<file path="config.mk">
export PLATFORM = ihp-sg13g2
export DESIGN_NAME = ama_riscv_dmem_responder
export DESIGN_NICKNAME = d
export VERILOG_FILES = /design/src/rtl/ama_riscv_dmem_responder.sv
export SDC_FILE = /design/constraint.sdc
export NUM_CORES = 1
export LEC_CHECK = 0
export BUFFER_PORTS_ARGS = -buffer_cell sg13g2_buf_2
export CAP_MARGIN = 10
export CORE_ASPECT_RATIO = 1.25
export CORE_UTILIZATION = 40
export DETAILED_ROUTE_END_ITERATION = 7
export PLACE_DENSITY_LB_ADDON = 0.15
export REMOVE_ABC_BUFFERS = 1
export SYNTH_ARGS = -nofsm -noshare
export SYNTH_HDL_FRONTEND = slang
export SYNTH_SLANG_ARGS = --single-unit
</file>
<file path="constraint.sdc">
create_clock -name clk -period 5.4 [get_ports clk]
set_clock_uncertainty 0.2 [all_clocks]
set_input_delay 0 -clock clk [delete_from_list [all_inputs] [get_ports clk]]
set_output_delay 0 -clock clk [all_outputs]
set_load 0.01 [all_outputs]
</file>
<file path="src/rtl/ama_riscv_dmem_responder.sv">
// ama_riscv_dmem_responder: turns core load/store requests into a ready/valid bus access and aligns load data.
module ama_riscv_dmem_responder (
    input  logic        clk,
    input  logic        rst,
    input  logic        req_en,
    input  logic [3:0]  req_we,
    input  logic [31:0] req_addr,
    input  logic [31:0] req_wdata,
    input  logic [2:0]  req_funct3,
    output logic        stall_core,
    output logic        rsp_valid,
    output logic [31:0] rsp_rdata,
    output logic        access_err,
    output logic        bus_req_valid,
    input  logic        bus_req_ready,
    output logic [31:0] bus_addr,
    output logic [3:0]  bus_we,
    output logic [31:0] bus_wdata,
    input  logic        bus_rsp_valid,
    input  logic [31:0] bus_rsp_data
);
    typedef enum logic [1:0] {IDLE, REQ, WAIT_RSP, DONE} state_t;
    state_t state;
    logic [31:0] addr_q;
    logic [2:0]  funct3_q;
    logic        accept, bad;
    logic [7:0]  byte_sel;
    logic [15:0] half_sel;
    logic [31:0] load_data;
    always_comb begin
        accept = (state == IDLE || state == DONE) && req_en;
        bad = (req_funct3[1:0] == 2'b01 && req_addr[1:0] == 2'b11) ||
              (req_funct3[1:0] == 2'b10 && req_addr[1:0] != 2'b00) ||
              (req_we == 4'b0 && (req_funct3 == 3'b011 || req_funct3[2:1] == 2'b11));
        stall_core = accept || state == REQ || state == WAIT_RSP;
        bus_req_valid = state == REQ;
        bus_addr = {addr_q[31:2], 2'b00};
        byte_sel = 8'(bus_rsp_data >> {addr_q[1:0], 3'b000});
        half_sel = addr_q[1] ? bus_rsp_data[31:16] : bus_rsp_data[15:0];
        load_data = funct3_q[1] ? bus_rsp_data :
                    funct3_q[0] ? {{16{~funct3_q[2] & half_sel[15]}}, half_sel} :
                                  {{24{~funct3_q[2] & byte_sel[7]}}, byte_sel};
    end
    always_ff @(posedge clk or posedge rst) begin
        if (rst) begin
            state      <= IDLE;
            addr_q     <= '0;
            funct3_q   <= '0;
            bus_we     <= '0;
            bus_wdata  <= '0;
            rsp_valid  <= 1'b0;
            access_err <= 1'b0;
            rsp_rdata  <= '0;
        end else begin
            rsp_valid  <= 1'b0;
            access_err <= 1'b0;
            case (state)
                IDLE, DONE: begin
                    if (accept && bad) begin
                        access_err <= 1'b1;
                        state      <= DONE;
                    end else if (accept) begin
                        addr_q    <= req_addr;
                        funct3_q  <= req_funct3;
                        bus_we    <= req_we;
                        bus_wdata <= req_wdata;
                        state     <= REQ;
                    end else begin
                        state <= IDLE;
                    end
                end
                REQ: begin
                    // a load may see its data in the same cycle the request is accepted
                    if (bus_req_ready && bus_we != 4'b0) begin
                        state <= DONE;
                    end else if (bus_req_ready && bus_rsp_valid) begin
                        rsp_rdata <= load_data;
                        rsp_valid <= 1'b1;
                        state     <= DONE;
                    end else if (bus_req_ready) begin
                        state <= WAIT_RSP;
                    end
                end
                WAIT_RSP: begin
                    if (bus_rsp_valid) begin
                        rsp_rdata <= load_data;
                        rsp_valid <= 1'b1;
                        state     <= DONE;
                    end
                end
            endcase
        end
    end
endmodule

</file>
==> impl_metrics.ini, run 1 <==
[floorplan]
tapCellCount = 0
initial_core_util_pct = 40.8
ios = 212
die_h_um = 204
die_area_um2 = 34800
fp.dieW_um = 170
rows = 44
core_um2 = 22400

[global_route]
grt_pass1_wl_mm = 35.0
metal4_usage_pct = 0.0514
grt_busiest_layer = Metal2
grt-ovfl-total = 0
track_usage_pct = 9.05
grt_use_metal3_pct = 14.5
antenna_found_initial = 0
use_metal2_pct = 22.3
grt_pass1_vias = 4864
grt_start_max_net_pins = 17

[logic_synthesis]
synth_warnings = 1
synth_comb_area_leader = multiplexers
ys_ff_latch = 107
synth_xor_area_share_pct = 0.159
synth-simple-area-share_pct = 8.47
yosys.area.top_type = dfrbpq_1
ys_seq_area_share_pct = 57.3
syn_avg_cell_area_um2 = 20.7
synthTopCellsByArea = dfrbpq_1 (57%), mux2_1 (16%), a22oi_1 (5.2%), buf_1 (3.7%), a21o_1 (3.1%)
synth.mux.area_fraction_pct = 15.9
synth_compound_area_share_pct = 10.0
yosysTopAreaCellShare_pct = 57.3
synthCells = 441
netlist_area_um2 = 9150
ys_types = 30

[cts]
clock_sinks = 107
cts_tree = built
htreeDepth = 4
cts_resized = 0
cts_made_buffers = 17
clk_pin_slew_worst_paths_ns = 0.03
clock_latency_ns = 0.29
cts_buffer_depth = 2
cts-root-buf = buf_8

[pwr]
power_leakage_uw = 0.685
power.total_uw = 3680
powerDensity_nw_per_um2 = 269
vdd_drop_max_mv = 2.14

[drt]
dr.pass1.iters = 4
dr_total_vias = 4466
wl_per_cell_um = 29.9
dr.first_iter.drc_count = 207
wl_mm = 23.5
wirelength_metal2_mm = 12.3
dr_wl_metal4_um = 443
vias_per_cell = 5.68
drc = 0
wl_metal3_mm = 10.7
ant_nets = 0

[worst_hold_path]
hold_path.class = input pin to flop

[setup_path]
required_ns = 5.37
cp.arrival_ns = 2.33
crit_top_cell = a221oi_1
cp_slowest_cell = a221oi_1
end_kind = flop
crit_path_start_kind = flop
cp_top_family = compound AO/OA/AOI/OAI gates
crit_path_max_fanout = 7
cpPeakStageDelay_ns = 0.53
critPathBufInv = 2
path_cells = buf_1 -> nor4_2 -> nand4_1 -> a221oi_1 -> a221oi_1 -> dlygate4sd3_1
worstSetupPathType = flop to flop

[sta]
drv_fanout = 1
setup_violations = 0
rsz0062_at_grt = no
period_minus_slack_ns = 2.35
tightest_slew_ns = 0.500
timing.slew.headroom_pct = 80.1
timing.final.ws_setup_ns = 3.05
max_freq_mhz = 425
period_share_pct = 43.6
fin_tns_setup_ns = 0
slew_viol_final = 0
finalHoldViolations = 0

[cells_and_area]
antennaDiodeCount = 0
layout-drive-gt1-share_pct = 29.3
area_delta_synth_final_pct = 49.4
fin_nets = 891

[placement]
port_buffers = 209
dp_slack_ns = 3.49
routabilityCongestion = 0.615
hpwl_mm = 17.3

[flow_run]
max-cap-violations = 0

[status]
outcome = finished, violations left
violations = max-fanout violations
[Yosys cell counts]
library cell	n
buf_4	11
o21ai_1	2
xnor2_1	1
nand2b_1	4
a22oi_1	44
dfrbpq_1	107
buf_8	1
nand3_1	1
buf_1	47
nor2b_1	12
a221oi_1	9
nor2_2	2
tielo	1
inv_1	29
or2_1	11
and3_1	8
nor2_1	6
nor3_1	9
and2_1	2
nand2_1	10
a21o_1	22
buf_2	6
and4_1	1
mux2_1	80
inv_2	1
a21oi_1	1
nand4_1	3
nor4_2	1
nand3b_1	8
nor4_1	1
[metrics by stage]
stage / std cells / hold slack [ns] / area (um2) / util, %
2_1_floorplan: 377 / -0.117 / 8580 / -
3_3_place_gp: 640 / -0.00782 / 10900 / 48.4
3_5_place_dp: 640 / -0.00669 / 10900 / 48.4
4_1_cts: 786 / 0.0374 / 13700 / 60.9
5_1_grt: 786 / 0.0386 / 13700 / 60.9
6_report: 786 / 0.0618 / 13700 / 60.9
[sequential cells by signal, indices dropped and copies added, names as in the netlist]
signal	cells
funct3_q	3
rsp_rdata	32
bus_wdata	32
addr_q	32
rsp_valid	1
access_err	1
state	2
bus_we	4
[repair_timing]
action / 4_1_cts / 5_1_grt
endpoints found under the hold margin: 108 / 0
hold buffers: 124 / 0
setup buffers: 0 / 0
[worst reg2reg max path, stage by stage (launching register included)]
cell and delay [ns]:
dfrbpq_1 0.21, buf_1 0.13, nor4_2 0.20, nand4_1 0.35
a221oi_1 0.53, a221oi_1 0.19, dlygate4sd3_1 0.43
[final timing paths]
| kind | startpoint | to | slack (ns) | cells past startpoint |
|---|---|---|---|---|
| max | state[1] | rsp_rdata[11] | 3.05 | 6 |
| min | req_addr[6] | addr_q[6] | 0.06 | 3 |
| max reg2reg | state[1] | rsp_rdata[11] | 3.05 | 6 |
| min reg2reg | rsp_rdata[31] | rsp_rdata[31] | 0.10 | 2 |
| max in group asynchronous | rst | rsp_rdata[22] | 3.59 | 8 |
| min in group asynchronous | rst | addr_q[20] | 0.20 | 3 |
[layout by cell type (no fill, tap or decap), types with 3 or more instances in the layout]
cell             n
buf_16          16
mux2_1          80
and3_1           8
nor2_1           6
or2_1           11
buf_1           54
nor2b_1         12
nand4_1          3
inv_1           34
dfrbpq_1       107
buf_2          209
nor3_1           9
a21o_1          22
dlygate4sd3_1  124
nand2_1         10
nand3b_1         8
nand2b_1         4
a22oi_1         44
a221oi_1         9
[cell families after synthesis]
family / after synthesis
other cells: 1
compound gates: 78
flops: 107
mux: 80
simple gates: 79
buf+inv: 95
xor+xnor: 1
[routing by layer]
layer   vias up  share of wire, %
Metal5        -                 0
Metal4        0               1.9
Metal3       89                46
Metal2     2089                53
Metal1     2288                 -
[power by group]
group          switching [uW]  internal (uW)
clock                     223            446
combinational             527            713
sequential                148           1620
total                     898           2780
[area by class of cell]
type,count,area [um2]
Inverter,30,165
Sequential cell,107,5240
Clock inverter,5,27.2
Fill cell,1079,8770
Timing Repair Buffer,387,4310
Clock buffer,17,749
Tie cell,2,14.5
Multi-Input combinational cell,238,3160
No activity file was read; power rests on OpenSTA's default activity.
==> run 2: changes to the inputs <==
--- a/config.mk
+++ b/config.mk
@@ -5,6 +5,7 @@
 export SDC_FILE = /design/constraint.sdc
 export NUM_CORES = 1
 export LEC_CHECK = 0
+export ABC_AREA = 1
 export BUFFER_PORTS_ARGS = -buffer_cell sg13g2_buf_2
 export CAP_MARGIN = 10
 export CORE_ASPECT_RATIO = 1.25
==> constraint.sdc (replaced) <==
create_clock -name clk -period 2.2 [get_ports clk]
set_clock_uncertainty 0.2 [all_clocks]
set_input_delay 0 -clock clk [delete_from_list [all_inputs] [get_ports clk]]
set_output_delay 0 -clock clk [all_outputs]
set_load 0.01 [all_outputs]
==> run 2 against run 1 <==
  * The run still ends with max-fanout violations unresolved
  * Global-route usage about the same
  * Non-clock buffer count up 66
  * Register-to-register slack worse by 2.8 ns
  * Count of clock-buffer cells in the layout unchanged
  * Area after synthesis up 18%
  * Critical path type unchanged
  * Largest power group unchanged
  * Highest routed layer unchanged
==> impl_metrics.ini, run 2 <==
[drt]
dr.pass1.iters = 4
drc = 0
ant_nets = 0
dr_total_vias = 5659
wl_mm = 26.9
wl_per_cell_um = 25.3
dr.first_iter.drc_count = 289
vias_per_cell = 5.32

[flow_run]
max-cap-violations = 0

[cts]
clk_pin_slew_worst_paths_ns = 0.03
cts-root-buf = buf_8
cts_resized = 0
cts_made_buffers = 17
clock_sinks = 107
cts_buffer_depth = 2
cts_tree = built
cts_setup_buffers = 0
clock_latency_ns = 0.30
htreeDepth = 4

[global_route]
antenna_found_initial = 0
grt-ovfl-total = 0
grt_start_max_net_pins = 17
grt_pass1_vias = 6112
grt_pass1_wl_mm = 41.3
track_usage_pct = 9.07

[cells_and_area]
area_delta_synth_final_pct = 44.2
multi_input_area_um2 = 4200
fin_nets = 1169
layout_commonest_cell = buf_2
largestRegisters = addr_q x32, bus_wdata x32, rsp_rdata x32
antennaDiodeCount = 0
fillerInstances = 1371
seqCellArea_um2 = 5240
layout-drive-gt1-share_pct = 37.1
most-common-layout-cells = buf_2 (213), dlygate4sd3_1 (154), nand2_2 (145), dfrbpq_1 (107), nand2_1 (102)

[setup_path]
reg2regPathDepth = 10
r2r-start = state[0]
crit_path_start_kind = flop
worstSetupPathType = flop to flop
regToRegSetupSlack_ns = 0.21
end_kind = flop
crit_path_max_fanout = 8
cp.arrival_ns = 1.97
required_ns = 2.18
r2r-end = addr_q[29]

[placement]
dp_slack_ns = 0.550
routabilityCongestion = 0.598
hpwl_mm = 20.7
port_buffers = 209

[sta]
slew_viol_final = 0
tightest_slew_ns = 0.414
max_freq_mhz = 503
timing.slew.headroom_pct = 83.5
finalHoldViolations = 0
period_minus_slack_ns = 1.99
timing.final.ws_setup_ns = 0.213
setup_violations = 0
rsz0062_at_grt = no
drv_fanout = 1
period_share_pct = 90.3

[logic_synthesis]
synth_warnings = 1
yosys.area.top_type = dfrbpq_1
synth_commonest_cells = nand2_2 (145), dfrbpq_1 (107), nand2_1 (102)
synth.most_common_cell = nand2_2
yosysTopAreaCellShare_pct = 48.6
syn_avg_cell_area_um2 = 16.1
ys_seq_area_share_pct = 48.6
synthCells = 671
synthTopCellsByArea = dfrbpq_1 (49%), nand2_2 (15%), nand4_1 (7.2%), nand2_1 (6.9%), buf_1 (3.4%)
ys_ff_latch = 107
ys_types = 24
synthFlopType = dfrbpq_1
netlist_area_um2 = 10800

[pwr]
power.total_uw = 9040
internal_power_uw = 6490
seqPwrFrac_pct = 47.2
power.switching_uw = 2550
combPwrFrac_pct = 34.4
pwr-share-clk_pct = 18.4
vdd_drop_max_mv = 15.9
switching_share_pct = 28.3
powerDensity_nw_per_um2 = 581
power_leakage_uw = 0.833

[worst_hold_path]
hold_path_startpoint = req_addr[25]
min_path_cells = 4
hold_path.class = input pin to flop
min_to = addr_q[25]

[status]
outcome = finished, violations left
violations = max-fanout violations

[floorplan]
rows = 48
initial_core_util_pct = 40.6
fp.dieW_um = 182
die_h_um = 219
core_um2 = 26600
die_area_um2 = 39800
tapCellCount = 0
ios = 212
[run 2: cell types whose count changed after synthesis, moves of 23 or more]
cell,delta
nand2_1,+92
mux2_1,-80
nand4_1,+68
a22oi_1,-44
a21oi_1,+23
nand2_2,+145
[run 2: worst max-delay path by stage]
stage,endpoint,cells after the start,slack [ns],start
after floorplan,bus_we[1],7,-2.15,state[1]
after global placement,addr_q[15],9,0.61,state[0]
after detailed placement,addr_q[27],9,0.55,state[0]
after CTS,addr_q[29],10,0.21,state[0]
after global routing,addr_q[29],10,0.09,state[0]
final,addr_q[29],10,0.21,state[0]
[run 2: stage by stage]
stage / instances / hold slack, ns / instance area, um2 / TNS, ns / utilization [%]
after floorplan: 589 / -0.103 / 9710 / -155.09 / -
after global placement: 888 / -0.0166 / 12300 / 0 / 46.2
after detailed placement: 888 / -0.0132 / 12300 / 0 / 46.2
after CTS: 1064 / 0.0371 / 15600 / 0 / 58.6
after global routing: 1064 / 0.0380 / 15600 / 0 / 58.6
final: 1064 / 0.0616 / 15600 / 0 / 58.6
[run 2: worst max-delay path: stages (launching register included)]
cell	delay [ns]
dfrbpq_1	0.19
inv_1	0.04
nand2_1	0.05
nand2_2	0.06
nor2_2	0.15
buf_1	0.22
buf_1	0.19
buf_1	0.19
nand4_1	0.16
nand2_2	0.05
dlygate4sd3_1	0.36
[run 2: final cells by class]
class                      count  share of cell area (%)
clock inverter                 5                   0.175
sequential                   107                    33.7
multi-input combinational    439                    27.0
timing repair buffer         453                    32.6
inverter                      41                    1.60
tie                            2                  0.0933
clock buffer                  17                    4.82
[run 2: power by group through the flow]
stage / Combinational (uW) / Clock, uW / Sequential [uW]
2_1_floorplan: 1420 / 0 / 4420
3_3_place_gp: 2640 / 0 / 4290
3_5_place_dp: 2700 / 0 / 4290
4_1_cts: 3110 / 1700 / 4280
5_1_grt: 3420 / 1770 / 4330
6_report: 3110 / 1660 / 4270
[run 2: what timing repair did]
action / 4_1_cts / 5_1_grt
hold endpoints to repair: 111 / 0
hold buffers: 154 / 0
setup endpoints to repair: 0 / 0
[run 2: kinds of logic (layout without fill, tap and decap cells)]
| logic type | after synthesis | after routing | synth area share (%) |
|---|---|---|---|
| DFF | 107 | 107 | 48.6 |
| and+or+nand+nor | 389 | 389 | 34.3 |
| AOI/OAI and AO/OA | 50 | 50 | 4.66 |
| other | 1 | 2 | 0.0673 |
| buffers and inverters | 124 | 516 | 12.4 |
[run 2: per-layer routing]
metal / vias up / wire length, um / global-route usage (%)
Metal1: 3010 / - / -
Metal2: 2559 / 14500 / 23.2
Metal3: 90 / 12000 / 14.0
Metal4: 0 / 412 / 0.147
Metal5: - / 0 / 0
==> run 3: changes to the inputs <==
--- a/config.mk
+++ b/config.mk
@@ -11,6 +11,7 @@
 export CORE_ASPECT_RATIO = 1.25
 export CORE_UTILIZATION = 40
 export DETAILED_ROUTE_END_ITERATION = 7
+export GPL_TIMING_DRIVEN = 0
 export PLACE_DENSITY_LB_ADDON = 0.15
 export REMOVE_ABC_BUFFERS = 1
 export SYNTH_ARGS = -nofsm -noshare
==> constraint.sdc (replaced) <==
create_clock -name clk -period 2.15 [get_ports clk]
set_clock_uncertainty 0.2 [all_clocks]
set_input_delay 0 -clock clk [delete_from_list [all_inputs] [get_ports clk]]
set_output_delay 0 -clock clk [all_outputs]
set_load 0.01 [all_outputs]
==> run 3 against run 2 <==
  * The run still ends with max-fanout violations unresolved
  * Worst setup slack worse by 0.054 ns
  * Clock power is 3% higher
  * Highest routed layer unchanged
  * Sequential power is 1% higher
  * Largest power group unchanged
  * Final area is 1.6% lower
  * Critical path type unchanged
  * Sequential cell count stayed put
  * Routed wire length is 7.2% higher
  * Sequential share of layout area is 0.55 points higher
  * Core utilization is 0.94 points lower
  * Via count is 2.6% higher
  * First-iteration DRC count is 9.3% lower
==> impl_metrics.ini, run 3 (synthesized netlist as in run 2, its figures left out) <==
[status]
outcome = finished, violations left
violations = max-fanout violations

[drt]
vias_per_cell = 5.53
wl_mm = 28.8
drc = 0
dr.first_iter.drc_count = 262
wl_per_cell_um = 27.4
dr_total_vias = 5804
dr.pass1.iters = 4
ant_nets = 0

[pwr]
power.switching_uw = 2660
seqPwrFrac_pct = 46.9
vdd_drop_max_mv = 14.9
switching_share_pct = 28.9
internal_power_uw = 6540
combPwrFrac_pct = 34.5
power_leakage_uw = 0.834
power.total_uw = 9200
powerDensity_nw_per_um2 = 601
pwr-share-clk_pct = 18.6

[cells_and_area]
fin_nets = 1155
most-common-layout-cells = buf_2 (218), nand2_2 (145), dlygate4sd3_1 (136), dfrbpq_1 (107), nand2_1 (102)
final_cell_area_um2 = 15300
fin_util_pct = 57.6
area_delta_synth_final_pct = 41.9
layout-drive-gt1-share_pct = 38.2
largestRegisters = addr_q x32, bus_wdata x32, rsp_rdata x32
layout_commonest_cell = buf_2
antennaDiodeCount = 0

[global_route]
grt_pass1_wl_mm = 43.8
antenna_found_initial = 0
track_usage_pct = 9.67
grt_pass1_vias = 6166
grt_start_max_net_pins = 17
grt-ovfl-total = 0

[cts]
cts_tree = built
clock_sinks = 107
cts-root-buf = buf_8
cts_made_buffers = 17
cts_setup_buffers = 0
clk_pin_slew_worst_paths_ns = 0.03
cts_buffer_depth = 2
htreeDepth = 4
clock_latency_ns = 0.29

[floorplan]
fp.dieW_um = 182
die_h_um = 219
die_area_um2 = 39800
core_um2 = 26600
rows = 48
tapCellCount = 0
ios = 212
initial_core_util_pct = 40.6

[placement]
hpwl_mm = 21.4
port_buffers = 209
dpl_cell_area_um2 = 12300
routabilityCongestion = 0.608

[setup_path]
end_kind = flop
worstSetupPathType = flop to flop
crit_path_start_kind = flop
required_ns = 2.13
crit_path_max_fanout = 8
cp.arrival_ns = 1.97
setup.worst_path.start = funct3_q[0]
regToRegSetupSlack_ns = 0.16
r2r-start = funct3_q[0]

[sta]
period_share_pct = 92.6
tightest_slew_ns = 0.278
slew_viol_final = 0
rsz0062_at_grt = no
max_freq_mhz = 502
timing.slew.headroom_pct = 88.9
finalHoldViolations = 0
drv_fanout = 1
holdWs_ns = 0.0628
period_minus_slack_ns = 1.99
setup_violations = 0

[worst_hold_path]
hold_path_startpoint = req_wdata[24]
hold_path.class = input pin to flop

[flow_run]
max-cap-violations = 0
[run 3: final timing paths]
path                                  to  cells past startpoint
max                         rsp_rdata[1]                     12
min                        bus_wdata[24]                      4
max reg2reg                 rsp_rdata[1]                     12
min reg2reg                bus_wdata[23]                      2
max in group asynchronous  bus_wdata[10]                      7
min in group asynchronous  rsp_rdata[29]                      4
[run 3: what timing repair did]
item                                    4_1_cts  5_1_grt
endpoints found under the setup margin        8       37
hold buffers                                136        0
resized for setup                             2        8
gates cloned                                  0        0
endpoints found under the hold margin       111        0
[run 3: critical path, stage by stage (launching register included)]
cell and delay (ns):
dfrbpq_1 0.21, buf_1 0.19, inv_2 0.06, nand2_2 0.11
inv_4 0.03, buf_1 0.15, buf_1 0.20, nor2b_1 0.06
a21oi_1 0.10, o21ai_1 0.08, dlygate4sd3_1 0.41, nand2_1 0.04
nand2_1 0.04
[run 3: cell type report]
type | count | area, um2
inverter | 41 | 249
fill | 1432 | 11300
multi-input combinational | 439 | 4210
sequential | 107 | 5240
clock buffer | 17 | 749
timing repair buffer | 439 | 4820
clock inverter | 5 | 27.2
tie | 2 | 14.5
[run 3: per-layer routing]
| metal | routed length, um | track usage [%] | up-vias |
|---|---|---|---|
| Metal1 | - | - | 2993 |
| Metal2 | 15000 | 24.2 | 2693 |
| Metal3 | 13100 | 15.3 | 118 |
| Metal4 | 729 | 0.170 | 0 |
| Metal5 | 0 | 0 | - |
[run 3: through the flow]
stage          setup TNS, ns  setup slack (ns)  instances
3_3_place_gp         -375.65             -3.93        798
5_1_grt                    0            0.0116       1050
4_1_cts                    0            0.0163       1051
2_1_floorplan        -163.99             -2.20        589
6_report                   0             0.159       1050
3_5_place_dp          -0.355           -0.0567        893
[run 3: power by group through the flow]
stage                     Clock (uW)  Combinational (uW)  Sequential [uW]
final                           1710                3170             4320
after global routing            1820                3480             4380
after CTS                       1750                3160             4320
after detailed placement           0                2860             4340
after global placement             0                2760             4420
after floorplan                    0                1450             4520
